==> src/rtl/pmd85_pkg.sv <==
// Shared definitions for the ROM pack loader.
//   IOCTL_IDX_ROMPACK : download index that targets the ROM pack
//   ROMPACK_AW        : ROM pack address width (32 KB)
//   loader_state_e    : loader FSM state encoding
package pmd85_pkg;

    localparam int IOCTL_IDX_ROMPACK = 1;
    localparam int ROMPACK_AW        = 15;

    typedef enum logic [1:0] {
        ST_IDLE  = 2'd0,
        ST_RECV  = 2'd1,
        ST_FLUSH = 2'd2,
        ST_DONE  = 2'd3
    } loader_state_e;

endpackage

==> src/rtl/ioctl_skid_buf.sv <==
// One-entry holding buffer for a downloaded byte and its address.
//   clk_sys, reset_n : clock, async active-low reset
//   push             : load push_addr/push_data, buffer becomes valid
//   pop              : buffered byte consumed this cycle
//   valid/addr/data  : buffer contents
// A push in the same cycle as a pop wins, so a byte can stream through
// every cycle without loss.
module ioctl_skid_buf #(
    parameter int AW = 15
) (
    input  logic          clk_sys,
    input  logic          reset_n,
    input  logic          push,
    input  logic [AW-1:0] push_addr,
    input  logic [7:0]    push_data,
    input  logic          pop,
    output logic          valid,
    output logic [AW-1:0] addr,
    output logic [7:0]    data
);

    logic          valid_q, valid_d;
    logic [AW-1:0] addr_q, addr_d;
    logic [7:0]    data_q, data_d;

    always_comb begin
        valid_d = valid_q;
        addr_d  = addr_q;
        data_d  = data_q;
        if (pop) begin
            valid_d = 1'b0;
        end
        if (push) begin
            valid_d = 1'b1;
            addr_d  = push_addr;
            data_d  = push_data;
        end
    end

    always_ff @(posedge clk_sys or negedge reset_n) begin
        if (!reset_n) begin
            valid_q <= 1'b0;
            addr_q  <= '0;
            data_q  <= '0;
        end else begin
            valid_q <= valid_d;
            addr_q  <= addr_d;
            data_q  <= data_d;
        end
    end

    assign valid = valid_q;
    assign addr  = addr_q;
    assign data  = data_q;

endmodule

==> src/rtl/rom_pack_loader.sv <==
// ROM pack loader: writes a downloaded image into the pack RAM while
// sharing the RAM port with core reads (core reads have priority).
//   ioctl_*   : download interface (window, index, byte strobe, addr, data,
//               back-pressure)
//   cpu_*     : core read request/address and one-cycle acknowledge
//   mem_*     : pack RAM address, write data, write enable
//   loaded, pack_size, overflow, busy : image status
//
// state    | meaning
// ---------+-----------------------------------------------------------
// ST_IDLE  | no image since reset; waiting for a matching download
// ST_RECV  | download window open; bytes captured and committed
// ST_FLUSH | window closed; draining the last buffered byte
// ST_DONE  | load finished; loaded reflects pack_size != 0
module rom_pack_loader
    import pmd85_pkg::*;
#(
    parameter int INDEX = IOCTL_IDX_ROMPACK,
    parameter int AW    = ROMPACK_AW
) (
    input  logic          clk_sys,
    input  logic          reset_n,
    input  logic          ioctl_download,
    input  logic [7:0]    ioctl_index,
    input  logic          ioctl_wr,
    input  logic [24:0]   ioctl_addr,
    input  logic [7:0]    ioctl_dout,
    output logic          ioctl_wait,
    input  logic          cpu_rd_req,
    input  logic [AW-1:0] cpu_addr,
    output logic          cpu_ack,
    output logic [AW-1:0] mem_addr,
    output logic [7:0]    mem_din,
    output logic          mem_we,
    output logic          loaded,
    output logic [AW:0]   pack_size,
    output logic          overflow,
    output logic          busy
);

    loader_state_e state_q, state_d;
    logic          dl_q;
    logic          cpu_ack_q;
    logic          loaded_q, loaded_d;
    logic          overflow_q, overflow_d;
    logic [AW:0]   pack_size_q, pack_size_d;

    logic          buf_valid;
    logic [AW-1:0] buf_addr;
    logic [7:0]    buf_data;

    logic          dl_rise, dl_fall, start, in_xfer;
    logic          addr_ok, wr_rx, push, drop, commit;
    logic [AW:0]   commit_size;

    assign dl_rise = ioctl_download & ~dl_q;
    assign dl_fall = ~ioctl_download & dl_q;
    assign in_xfer = (state_q == ST_RECV) || (state_q == ST_FLUSH);
    assign start   = ((state_q == ST_IDLE) || (state_q == ST_DONE)) &&
                     dl_rise && (ioctl_index == 8'(INDEX));

    assign addr_ok = (ioctl_addr >> AW) == 25'd0;
    assign wr_rx   = (state_q == ST_RECV) && ioctl_wr;
    assign commit  = in_xfer && buf_valid && !cpu_rd_req;
    // Capture is allowed into an empty buffer or one being drained now.
    assign push    = wr_rx && addr_ok && (!buf_valid || commit);
    assign drop    = wr_rx && !push;

    assign commit_size = {1'b0, buf_addr} + (AW+1)'(1);

    ioctl_skid_buf #(.AW(AW)) u_buf (
        .clk_sys   (clk_sys),
        .reset_n   (reset_n),
        .push      (push),
        .push_addr (ioctl_addr[AW-1:0]),
        .push_data (ioctl_dout),
        .pop       (commit),
        .valid     (buf_valid),
        .addr      (buf_addr),
        .data      (buf_data)
    );

    always_comb begin
        state_d     = state_q;
        loaded_d    = loaded_q;
        overflow_d  = overflow_q;
        pack_size_d = pack_size_q;
        case (state_q)
            ST_IDLE, ST_DONE: begin
                if (start) begin
                    state_d     = ST_RECV;
                    loaded_d    = 1'b0;
                    overflow_d  = 1'b0;
                    pack_size_d = '0;
                end
            end
            ST_RECV: begin
                if (dl_fall) begin
                    state_d = ST_FLUSH;
                end
            end
            ST_FLUSH: begin
                if (!buf_valid) begin
                    state_d  = ST_DONE;
                    loaded_d = (pack_size_q != '0);
                end
            end
            default: state_d = ST_IDLE;
        endcase
        if (drop) begin
            overflow_d = 1'b1;
        end
        if (commit && (commit_size > pack_size_q)) begin
            pack_size_d = commit_size;
        end
    end

    // dl_q resets high so a window still open at reset release is not
    // mistaken for a fresh rising edge.
    always_ff @(posedge clk_sys or negedge reset_n) begin
        if (!reset_n) begin
            state_q     <= ST_IDLE;
            dl_q        <= 1'b1;
            cpu_ack_q   <= 1'b0;
            loaded_q    <= 1'b0;
            overflow_q  <= 1'b0;
            pack_size_q <= '0;
        end else begin
            state_q     <= state_d;
            dl_q        <= ioctl_download;
            cpu_ack_q   <= cpu_rd_req;
            loaded_q    <= loaded_d;
            overflow_q  <= overflow_d;
            pack_size_q <= pack_size_d;
        end
    end

    assign ioctl_wait = buf_valid;
    assign cpu_ack    = cpu_ack_q;
    assign mem_we     = commit;
    assign mem_addr   = commit ? buf_addr : cpu_addr;
    assign mem_din    = buf_data;
    assign loaded     = loaded_q;
    assign pack_size  = pack_size_q;
    assign overflow   = overflow_q;
    assign busy       = in_xfer;

endmodule

==> config.mk <==
export PLATFORM = asap7
export DESIGN_NAME = rom_pack_loader
export DESIGN_NICKNAME = d
export VERILOG_FILES = /design/src/rtl/pmd85_pkg.sv /design/src/rtl/ioctl_skid_buf.sv /design/src/rtl/rom_pack_loader.sv
export SDC_FILE = /design/constraint.sdc
export NUM_CORES = 1
export LEC_CHECK = 0
export ABC_AREA = 1
export BUFFER_PORTS_ARGS = -buffer_cell BUFx2_ASAP7_75t_R
export CAP_MARGIN = 20
export CORE_MARGIN = 1
export CORE_UTILIZATION = 60
export CORNER = WC
export CTS_CLUSTER_SIZE = 16
export DETAILED_ROUTE_END_ITERATION = 8
export GPL_ROUTABILITY_DRIVEN = 0
export PLACE_DENSITY = 0.89
export SKIP_CTS_REPAIR_TIMING = 1
export SYNTH_ARGS = -nofsm -noshare
export SYNTH_HDL_FRONTEND = slang
export SYNTH_SLANG_ARGS = --single-unit
==> constraint.sdc <==
# times in ps, capacitances in fF
create_clock -name clk_sys -period 1900 [get_ports clk_sys]
set_clock_uncertainty 20 [all_clocks]
set_input_delay 190 -clock clk_sys [delete_from_list [all_inputs] [get_ports clk_sys]]
set_output_delay 190 -clock clk_sys [all_outputs]
set_load 1 [all_outputs]
==> impl_metrics.csv, run 1 <==
group,metric,value,unit
worst_setup_path,crit_path_top_delay_cell,"INVx1",
grt,grt-ovfl-total,0,
drt,wl_m4,93,um
worst_setup_path,arrival,700,ps
yosys,yosysTopAreaCell,"DFFASRHQNx1",
placement,hpwl,961.5,um
timing,fin_crit_sh,47.90,%
floorplanning,rows,35,
yosys,ys_seq_area_share,31.13,%
floorplanning,io_pins,106,
grt,grt_pass1_wl,1.906,mm
final_layout,final_util,73.64,%
final_layout,fin_cells,671,
timing,tns,0,ps
placement,io_buffer_count,105,
timing,fmax,1099,MHz
floorplanning,coreArea,90.83,um2
worst_setup_path,critPathMaxStageDelay,143,ps
clocking,cts_inserted_buffers,5,
floorplanning,start_util,61.67,%
timing,tightestPinTransition,275.7,ps
worst_setup_path,regToRegSetupSlack,1080,ps
yosys,synth.avg_cell_area,0.1220,um2
worst_setup_path,cp_max_fo,18,
drt,via_per_inst,6.534,
final_layout,antenna_cells,0,
final_layout,final_area,66.89,um2
pwr,vdd_drop_max,384.3,uV
drt,dr_wl_m3,609,um
timing,setup_viol,0,
clocking,cts_root_buf,"BUFx2",
drt,num_vias,4384,
timing,drv_slew,0,
floorplanning,fp.dieArea,136.0,um2
worst_setup_path,cp.required,1690,ps
yosys,ys_warn_count,1,
worst_setup_path,cp-end-kind,"output pin",
yosys,ys_types,27,
clocking,tritoncts,"built",
drt,m2_length,387,um
drt,drt-total-wl,1.183,mm
final_layout,num-fill-cells,488,
drt,wl_per_cell,1.763,um
worst_setup_path,crit_top_cell,"INVx1",
yosys,synthCells,459,
clocking,htreeDepth,2,
final_layout,nets,661,
final_layout,drive_gt1_share,27.95,%
clocking,clkLatencyLatePin,88,ps
floorplanning,fp.dieH,11.66,um
yosys,synth_seq_cells,46,
drt,first_pass_iters,4,
worst_setup_path,cp-start-kind,"flop",
placement,placed_cells,663,
floorplanning,die_w,11.66,um
pwr,powerDensity,615.7,mW/mm2
clocking,max-clock-path-buffers,2,
flow_run,maxCapViolCount,0,
grt,grt_pass1_vias,4358,
final_layout,syn_to_final_growth,19.42,%
worst_hold_path,holdCritPathClass,"flop to flop",
grt,gr-usage-all-layers,10.83,%
timing,rsz0062_at_grt,"false",
drt,drc,0,
timing,finalHoldViolations,0,
drt,drt_iter0_drc,94,
placement,dpl_cell_area,66.15,um2
pwr,power.leakage,724.1,nW
yosys,synthTopCellsByArea,"DFFASRHQNx1, OAI21x1, AO21x1, NAND3x1, NOR2x1",
clocking,cts.sinks,46,
clocking,path_clk_slew,66,ps
timing,slew_headroom,13.85,%
drt,antenna_left,0,
yosys,yosysTopAreaCellShare,31.13,%
run_status,status,"finished, final reports clean",
worst_setup_path,path_cells,"INVx1 > AND2x2 > NOR2x1 > INVx1 > AND3x1 > INVx1 > AO21x1 > BUFx2",
timing,fin_crit,910.1,ps
grt,grt_max_degree,27,
yosys,netlist_area,56.02,um2
worst_setup_path,critPathKind,"flop to output pin",
==> per-stage QoR <==
stage,setup WS (ps),hold WS [ps],power (W)
after floorplan,1227,59.78,0.00002535
after CTS,991.0,63.86,0.00004125
after detailed placement,1092,65.99,0.00002963
after global routing,948.4,63.69,0.00004260
final,989.9,62.84,0.00004118
after global placement,1103,63.38,0.00002937
==> critical path, delay by kind of cell (launching register included) <==
kind,cells,cell delay [ps]
simple gates,3,195
compound gates,1,61
flops,1,114
buf+inv,4,239
==> final cells by class <==
| class | instances | area [um2] | area share [%] |
|---|---|---|---|
| clock inverter | 1 | 0.1021 | 0.1526 |
| clock buffer | 7 | 0.6415 | 0.9590 |
| timing repair buffer | 107 | 7.800 | 11.66 |
| multi-input combinational | 309 | 33.11 | 49.50 |
| inverter | 85 | 3.747 | 5.602 |
| sequential | 46 | 17.44 | 26.07 |
| tie | 46 | 2.012 | 3.008 |
| tap | 70 | 2.041 | 3.051 |
==> worst paths after layout <==
| check | endpoint | cells after the start | startpoint |
|---|---|---|---|
| worst max-delay path | mem_addr[3] | 8 | state_q[0]$_DFFE_PN0P_ |
| worst min-delay path | state_q[0]$_DFFE_PN0P_ | 1 | state_q[0]$_DFFE_PN0P_ |
| worst max register to register | pack_size[6]$_DFFE_PN0P_ | 10 | state_q[0]$_DFFE_PN0P_ |
| worst min register to register | state_q[0]$_DFFE_PN0P_ | 1 | state_q[0]$_DFFE_PN0P_ |
| max in group asynchronous | dl_q$_DFF_PN1_ | 2 | reset_n |
| min in group asynchronous | u_buf.addr[13]$_DFFE_PN0P_ | 1 | reset_n |
==> power breakdown <==
part | switching [W] | internal, W | total [W]
logic | 0.00000538 | 0.00000490 | 0.0000109
clock network | 0.00000751 | 0.00000455 | 0.0000121
registers | 0.00000110 | 0.0000170 | 0.0000182
total | 0.0000140 | 0.0000265 | 0.0000412
==> registers in the layout, indices dropped and copies added, names as in the netlist, 2 cells and up <==
name	flops
pack_size	16
u_buf.data	8
state_q	2
u_buf.addr	15
==> cell usage in the layout (no fill, tap or decap), types with 26 or more instances in the layout <==
| master | instances |
|---|---|
| BUFx2 | 113 |
| AOI21x1 | 27 |
| AO21x1 | 46 |
| INVx1 | 83 |
| AND2x2 | 26 |
| TIEHIx1 | 46 |
| OAI21x1 | 42 |
| NOR2x1 | 43 |
| NAND2x1 | 33 |
| AND3x1 | 26 |
| DFFASRHQNx1 | 46 |
==> cell usage after synthesis <==
library cell and number:
INVx1 83, AO21x1 46, DFFASRHQNx1 46, NOR2x1 43, OAI21x1 42, NAND2x1 33, AOI21x1 27, AND2x2 26
AND3x1 26, NAND3x1 25, BUFx2 13, XOR2x2 11, BUFx6f 5, NAND2x2 5, NOR3x1 5, NOR2x2 4
AND5x1 3, MAJx2 3, OR4x1 3, INVx2 2, OR3x1 2, AND4x1 1, AO22x1 1, AO32x1 1
NOR3x2 1, OR2x2 1, TIEHIx1 1
==> per-layer routing <==
| metal | GRT usage, % | up-vias | part of all wire, % |
|---|---|---|---|
| M7 | 0 | - | 0 |
| M6 | 0 | 0 | 0 |
| M5 | 4.836 | 0 | 7.8 |
| M4 | 2.483 | 92 | 7.9 |
| M3 | 23.11 | 266 | 51 |
| M2 | 22.30 | 2319 | 33 |
| M1 | - | 1707 | - |
==> cells by family after synthesis <==
group | count (synthesis) | synth area share, %
AO/OA/AOI/OAI | 117 | 21.99
XOR/XNOR | 11 | 3.149
adder cells (fa/ha/maj) | 3 | 0.7028
buffers and inverters | 103 | 9.682
flip-flops | 46 | 31.13
other | 1 | 0.07808
AND/OR/NAND/NOR | 178 | 33.26
(Power assumes the default switching activity.)
==> run 2: changes to the inputs <==
--- a/config.mk
+++ b/config.mk
@@ -5,16 +5,16 @@
 export SDC_FILE = /design/constraint.sdc
 export NUM_CORES = 1
 export LEC_CHECK = 0
-export ABC_AREA = 1
+export ABC_AREA = 0
 export BUFFER_PORTS_ARGS = -buffer_cell BUFx2_ASAP7_75t_R
 export CAP_MARGIN = 20
 export CORE_MARGIN = 1
-export CORE_UTILIZATION = 60
+export CORE_UTILIZATION = 50
 export CORNER = WC
 export CTS_CLUSTER_SIZE = 16
 export DETAILED_ROUTE_END_ITERATION = 8
 export GPL_ROUTABILITY_DRIVEN = 0
-export PLACE_DENSITY = 0.89
+export PLACE_DENSITY = 0.79
 export SKIP_CTS_REPAIR_TIMING = 1
 export SYNTH_ARGS = -nofsm -noshare
 export SYNTH_HDL_FRONTEND = slang
==> constraint.sdc (replaced) <==
# times in ps, capacitances in fF
create_clock -name clk_sys -period 780 [get_ports clk_sys]
set_clock_uncertainty 20 [all_clocks]
set_input_delay 78 -clock clk_sys [delete_from_list [all_inputs] [get_ports clk_sys]]
set_output_delay 78 -clock clk_sys [all_outputs]
set_load 1 [all_outputs]
==> impl_metrics.csv, run 2 <==
group,metric,value,unit
run_status,status,"finished, final reports clean",
pwr,power.leakage,795.2,nW
yosys,async_flop_share,100.0,%
timing,fin_crit,744.5,ps
timing,tightestPinTransition,216.9,ps
yosys,netlist_area,54.76,um2
flow_run,maxCapViolCount,0,
yosys,yosysTopAreaCellShare,31.84,%
final_layout,antenna_cells,0,
timing,finalHoldViolations,0,
yosys,ys_seq_area_share,31.84,%
yosys,synthFlopType,"DFFASRHQNx1",
grt,grt_max_degree,48,
drt,drc,0,
worst_setup_path,cp.required,819,ps
worst_hold_path,holdPathStages,4,
timing,setup_viol,0,
worst_setup_path,cp-start-kind,"flop",
final_layout,nets,652,
final_layout,layout_commonest_cell,"BUFx2",
pwr,vdd_drop_max,792.5,uV
placement,dpl_cell_area,64.95,um2
drt,drt_iter0_drc,91,
drt,wl_per_cell,1.834,um
timing,fmax,1343,MHz
yosys,synth.avg_cell_area,0.1282,um2
clocking,clkLatencyLatePin,90,ps
worst_setup_path,r2r-end,"pack_size[11]$_DFFE_PN0P_",
floorplanning,start_util,51.21,%
pwr,powerDensity,1469,mW/mm2
final_layout,largest_reg_flops,16,
worst_hold_path,min-delay-start,"ioctl_wr",
worst_setup_path,r2r-start,"u_buf.addr[1]$_DFFE_PN0P_",
final_layout,mostFrequentLayoutCells,"BUFx2, INVx1, DFFASRHQNx1, TIEHIx1, AO21x1",
final_layout,drive_gt1_share,40.03,%
grt,grt-ovfl-total,0,
grt,gr-usage-all-layers,9.625,%
yosys,synth_seq_cells,46,
drt,first_pass_iters,4,
worst_setup_path,rr_worst_depth,10,
worst_setup_path,worstSetupStartpoint,"u_buf.addr[1]$_DFFE_PN0P_",
floorplanning,coreArea,106.9,um2
drt,drt-total-wl,1.225,mm
placement,hpwl,978.8,um
placement,io_buffer_count,105,
floorplanning,rows,38,
worst_setup_path,cp-end-kind,"flop",
timing,fin_crit_sh,95.45,%
clocking,cts.sinks,46,
floorplanning,fp.dieH,12.47,um
timing,slew_headroom,32.21,%
worst_setup_path,cp_max_fo,10,
yosys,synthMostInstantiatedCell,"INVx1",
clocking,path_clk_slew,73,ps
timing,drv_slew,0,
final_layout,final_area,67.75,um2
worst_hold_path,holdCritPathClass,"input port to flop",
floorplanning,io_pins,106,
grt,grt_pass1_wl,1.925,mm
floorplanning,fp.dieArea,155.4,um2
worst_hold_path,holdPathEnd,"overflow$_DFFE_PN0P_",
timing,setup_slack,35.47,ps
yosys,yosysTopAreaCell,"DFFASRHQNx1",
drt,num_vias,4471,
yosys,synthTopCellsByArea,"DFFASRHQNx1, AO21x1, NOR2x1, XNOR2x2, OA21x2",
clocking,max-clock-path-buffers,2,
timing,rsz0062_at_grt,"false",
clocking,cts_inserted_buffers,5,
worst_setup_path,regToRegSetupSlack,35,ps
grt,grt_pass1_vias,4105,
clocking,tritoncts,"built",
timing,tns,0,ps
final_layout,syn_to_final_growth,23.72,%
worst_setup_path,critPathKind,"flop to flop",
clocking,htreeDepth,2,
yosys,yosys-top-cells-count,"INVx1, DFFASRHQNx1, AO21x1",
yosys,ys_warn_count,1,
yosys,synthCells,427,
drt,via_per_inst,6.693,
clocking,cts_root_buf,"BUFx2",
worst_setup_path,arrival,783,ps
placement,place_ws,58.62,ps
floorplanning,die_w,12.47,um
drt,antenna_left,0,
yosys,ys_types,38,
-- run 2: cell types whose count changed after synthesis, moves of 21 or more --
cell	before	now
OAI21x1	42	2
OA21x2	0	28
NAND3x1	25	3
AND2x2	26	4
AOI21x1	27	6
INVx1	83	53
-- run 2: cells by family (layout without fill, tap and decap cells) --
group / Yosys count / count (layout) / synth area share (%)
buffers and inverters: 89 / 209 / 9.425
other: 1 / 46 / 0.07987
DFF: 46 / 46 / 31.84
and+or+nand+nor: 141 / 141 / 24.73
AOI/OAI and AO/OA: 126 / 126 / 27.00
adders and majority gates: 2 / 2 / 0.4792
xor gates and xnor gates: 22 / 22 / 6.443
-- run 2: how the worst max path moves through the flow --
stage | end | slack (ps)
after floorplan | pack_size[0]$_DFFE_PN0P_ | 96
after global placement | pack_size[11]$_DFFE_PN0P_ | 70
after detailed placement | pack_size[11]$_DFFE_PN0P_ | 59
after CTS | pack_size[11]$_DFFE_PN0P_ | 42
after global routing | pack_size[11]$_DFFE_PN0P_ | 18
final | pack_size[11]$_DFFE_PN0P_ | 35
-- run 2: per-layer routing --
metal,track usage [%],vias to the layer above,routed length [um]
M1,-,1747,-
M3,18.66,285,583
M5,3.167,0,63
M6,0,0,0
M4,3.822,65,127
M7,0,-,0
M2,21.72,2374,450
-- run 2: final cells by class --
cell class | count | area [um2]
Clock buffer | 6 | 0.5686
Clock inverter | 2 | 0.1895
Fill cell | 547 | 39.18
Inverter | 53 | 2.318
Multi-Input combinational cell | 291 | 32.12
Sequential cell | 46 | 17.44
Tap cell | 76 | 2.216
Tie cell | 46 | 2.012
Timing Repair Buffer | 148 | 10.89
-- run 2: worst max-delay path, cell delays in order, from the launching register on --
cell and delay, ps:
DFFASRHQNx1 107, BUFx2 59, OR5x1 112, OR3x1 72
OR3x1 55, NAND3x1 32, AND5x1 65, AO31x2 62
BUFx2 67, AOI211x1 29, AOI21x1 29
-- run 2: power by group --
| part | switching (W) | total, W | internal, W |
|---|---|---|---|
| clock | 0.0000189 | 0.0000296 | 0.0000107 |
| sequential | 0.00000217 | 0.0000492 | 0.0000469 |
| combinational | 0.00000894 | 0.0000207 | 0.0000111 |
-- run 2: stage by stage --
stage               total power (W)  utilization, %  instances  hold slack [ps]
detailed placement       0.00006947           60.74        632            64.35
floorplan                0.00006064               -        472            15.16
CTS                      0.00009787           61.45        640           -44.49
finish                   0.00009953           63.36        668            11.34
global route              0.0001028           63.36        668            2.944
global placement         0.00006921           60.74        632            63.56
==> run 3: changes to the inputs <==
--- a/config.mk
+++ b/config.mk
@@ -9,13 +9,15 @@
 export BUFFER_PORTS_ARGS = -buffer_cell BUFx2_ASAP7_75t_R
 export CAP_MARGIN = 20
 export CORE_MARGIN = 1
-export CORE_UTILIZATION = 50
+export CORE_UTILIZATION = 49
 export CORNER = WC
 export CTS_CLUSTER_SIZE = 16
 export DETAILED_ROUTE_END_ITERATION = 8
 export GPL_ROUTABILITY_DRIVEN = 0
-export PLACE_DENSITY = 0.79
+export PLACE_DENSITY = 0.78
 export SKIP_CTS_REPAIR_TIMING = 1
 export SYNTH_ARGS = -nofsm -noshare
 export SYNTH_HDL_FRONTEND = slang
+export SYNTH_HIERARCHICAL = 1
+export SYNTH_MINIMUM_KEEP_SIZE = 0
 export SYNTH_SLANG_ARGS = --single-unit
==> constraint.sdc (replaced) <==
# times in ps, capacitances in fF
create_clock -name clk_sys -period 643 [get_ports clk_sys]
set_clock_uncertainty 20 [all_clocks]
set_input_delay 64.3 -clock clk_sys [delete_from_list [all_inputs] [get_ports clk_sys]]
set_output_delay 64.3 -clock clk_sys [all_outputs]
set_load 1 [all_outputs]
==> impl_metrics.csv, run 3 <==
group,metric,value,unit
clocking,max-clock-path-buffers,2,
worst_setup_path,critPathKind,"flop to flop",
worst_hold_path,holdCritPathClass,"input port to async pin",
floorplanning,io_pins,106,
final_layout,drive_gt1_share,49.08,%
clocking,cts_inserted_buffers,5,
placement,place_ws,-2.542,ps
drt,wl_per_cell,1.846,um
worst_setup_path,critPathMaxStageDelay,100,ps
final_layout,mostFrequentLayoutCells,"BUFx2, INVx1, AND2x2",
yosys,yosysTopAreaCellShare,33.68,%
pwr,powerDensity,1431,mW/mm2
final_layout,num-fill-cells,572,
clocking,path_clk_slew,71,ps
grt,grt_pass1_vias,4125,
timing,setup_slack,14.66,ps
placement,io_buffer_count,105,
flow_run,maxCapViolCount,0,
yosys,ys_warn_count,33,
run_status,status,"finished, final reports clean",
grt,grt-ovfl-total,0,
timing,fin_crit,628.3,ps
clocking,htreeDepth,2,
drt,drt_iter0_drc,103,
yosys,synth_seq_cells,46,
pwr,vdd_drop_max,876.3,uV
yosys,ys_seq_area_share,33.68,%
drt,via_per_inst,6.620,
yosys,synthTopCellsByArea,"DFFASRHQNx1, AND2x2, AO21x1, INVx1, AO32x1",
worst_setup_path,path_cells,"INVx1 > BUFx6f > BUFx2 > NAND3x1 > OR5x2 > OA211x2 > AND4x1 > OA211x2 > AO21x2 > BUFx2 > NOR2x1 > AO32x1",
yosys,netlist_area,51.77,um2
final_layout,nets,657,
clocking,cts_root_buf,"BUFx2",
worst_setup_path,cp_num_buf_inv,4,
yosys,synthMostInstantiatedCell,"INVx1",
worst_setup_path,cp.required,684,ps
final_layout,fin_cells,671,
floorplanning,fp.dieArea,150.8,um2
drt,first_pass_iters,4,
grt,grt_max_degree,25,
drt,drc,0,
floorplanning,start_util,50.78,%
worst_setup_path,cp_max_fo,6,
grt,grt_pass1_wl,1.864,mm
final_layout,largest_reg_flops,16,
drt,antenna_left,0,
clocking,cts.sinks,46,
yosys,async_flop_share,100.0,%
timing,slew_headroom,49.24,%
clocking,tritoncts,"built",
floorplanning,fp.dieH,12.28,um
final_layout,antenna_cells,0,
worst_setup_path,arrival,669,ps
final_layout,syn_to_final_growth,26.89,%
timing,finalHoldViolations,0,
yosys,synthFlopType,"DFFASRHQNx1",
worst_setup_path,cp-end-kind,"flop",
yosys,ys_types,41,
timing,drv_slew,0,
drt,drt-total-wl,1.239,mm
floorplanning,coreArea,102.0,um2
pwr,power.leakage,900.3,nW
yosys,synthCells,408,
worst_setup_path,crit_path_top_delay_cell,"DFFASRHQNx1",
timing,setup_viol,0,
timing,fin_crit_sh,97.72,%
timing,fmax,1592,MHz
drt,num_vias,4442,
timing,tightestPinTransition,162.4,ps
floorplanning,die_w,12.28,um
placement,placed_cells,619,
worst_setup_path,critPathTopFamily,"compound AO/OA/AOI/OAI gates",
yosys,yosys-top-cells-count,"INVx1, AND2x2, AO21x1",
grt,gr-usage-all-layers,9.393,%
clocking,clkLatencyLatePin,86,ps
yosys,synth.avg_cell_area,0.1269,um2
floorplanning,rows,37,
yosys,yosysTopAreaCell,"DFFASRHQNx1",
placement,hpwl,959.8,um
worst_setup_path,cp-start-kind,"flop",
final_layout,layout_commonest_cell,"BUFx2",
run 3: cell count changes after synthesis, sizes merged, moves of 11 or more:
cell	before	now
NOR2	35	6
AOI211	16	4
AO32	2	17
AND2	4	55
OR3	20	9
INV	53	66
AO21	43	56
NAND2	32	8
OA21	28	7
run 3: area by class of cell:
cell class,count,area [um2],area share (%)
tie cells,46,2.012,3.063
multi-input cells,259,27.50,41.86
repair buffers,172,12.86,19.57
flip-flops and latches,46,17.44,26.54
inverters,66,2.974,4.527
clock inverters,2,0.1895,0.2885
well taps,74,2.158,3.285
clock buffers,6,0.5686,0.8655
run 3: routing by layer:
metal,global-route usage (%),vias to the layer above,wire [um]
M5,2.666,0,46
M1,-,1709,-
M6,0,0,0
M3,18.77,335,605
M4,4.015,56,152
M7,0,-,0
M2,20.62,2342,435
run 3: worst paths after layout:
kind / startpoint / end / slack [ps] / depth (start not counted)
min in group clk_sys: ioctl_addr[13] / u_buf/addr[13]$_DFFE_PN0P_ / 23 / 4
worst max-delay path: u_buf/addr[0]$_DFFE_PN0P_ / pack_size[0]$_DFFE_PN0P_ / 15 / 12
worst min register to register: u_buf/valid$_DFFE_PN0P_ / u_buf/valid$_DFFE_PN0P_ / 63 / 1
max in group asynchronous: reset_n / pack_size[10]$_DFFE_PN0P_ / 484 / 5
worst min-delay path: reset_n / dl_q$_DFF_PN1_ / 16 / 5
worst max register to register: u_buf/addr[0]$_DFFE_PN0P_ / pack_size[0]$_DFFE_PN0P_ / 15 / 12
run 3: power by group:
group	internal (W)	leakage [nW]	total (W)	switching, W
clock network	0.0000130	12.1	0.0000365	0.0000235
logic	0.00000946	799	0.0000176	0.00000735
registers	0.0000391	88.9	0.0000399	0.000000626
run 3: metrics by stage:
step | hold WS (ps) | total power, W | TNS [ps] | utilization [%] | instance area, um2
floorplan | 1.458 | 0.00004725 | -24.72 | - | 53.77
global placement | 55.69 | 0.00005556 | 0 | 60.20 | 61.38
detailed placement | 54.94 | 0.00005573 | -24.56 | 60.20 | 61.38
CTS | -52.27 | 0.00009084 | -414.8 | 60.95 | 62.14
global route | 16.44 | 0.00009685 | -0.7312 | 64.44 | 65.70
finish | 15.71 | 0.00009400 | 0 | 64.44 | 65.70
run 3: worst reg2reg max path, stage by stage (launching register included):
cell         delay (ps)
DFFASRHQNx1         100
INVx1                27
BUFx6f               32
BUFx2                29
NAND3x1              19
OR5x2                84
OA211x2              59
AND4x1               29
OA211x2              61
AO21x2               48
BUFx2                38
NOR2x1               19
AO32x1               38
run 3: logic make-up (layout without fill, tap and decap cells):
family	after synthesis	after routing	synth area share [%]
buffers and inverters	102	246	13.38
other	2	46	0.1690
xor gates and xnor gates	19	19	5.970
and+or+nand+nor	129	129	24.42
AOI/OAI and AO/OA	107	108	21.63
adders and majority gates	3	3	0.7603
DFF	46	46	33.68
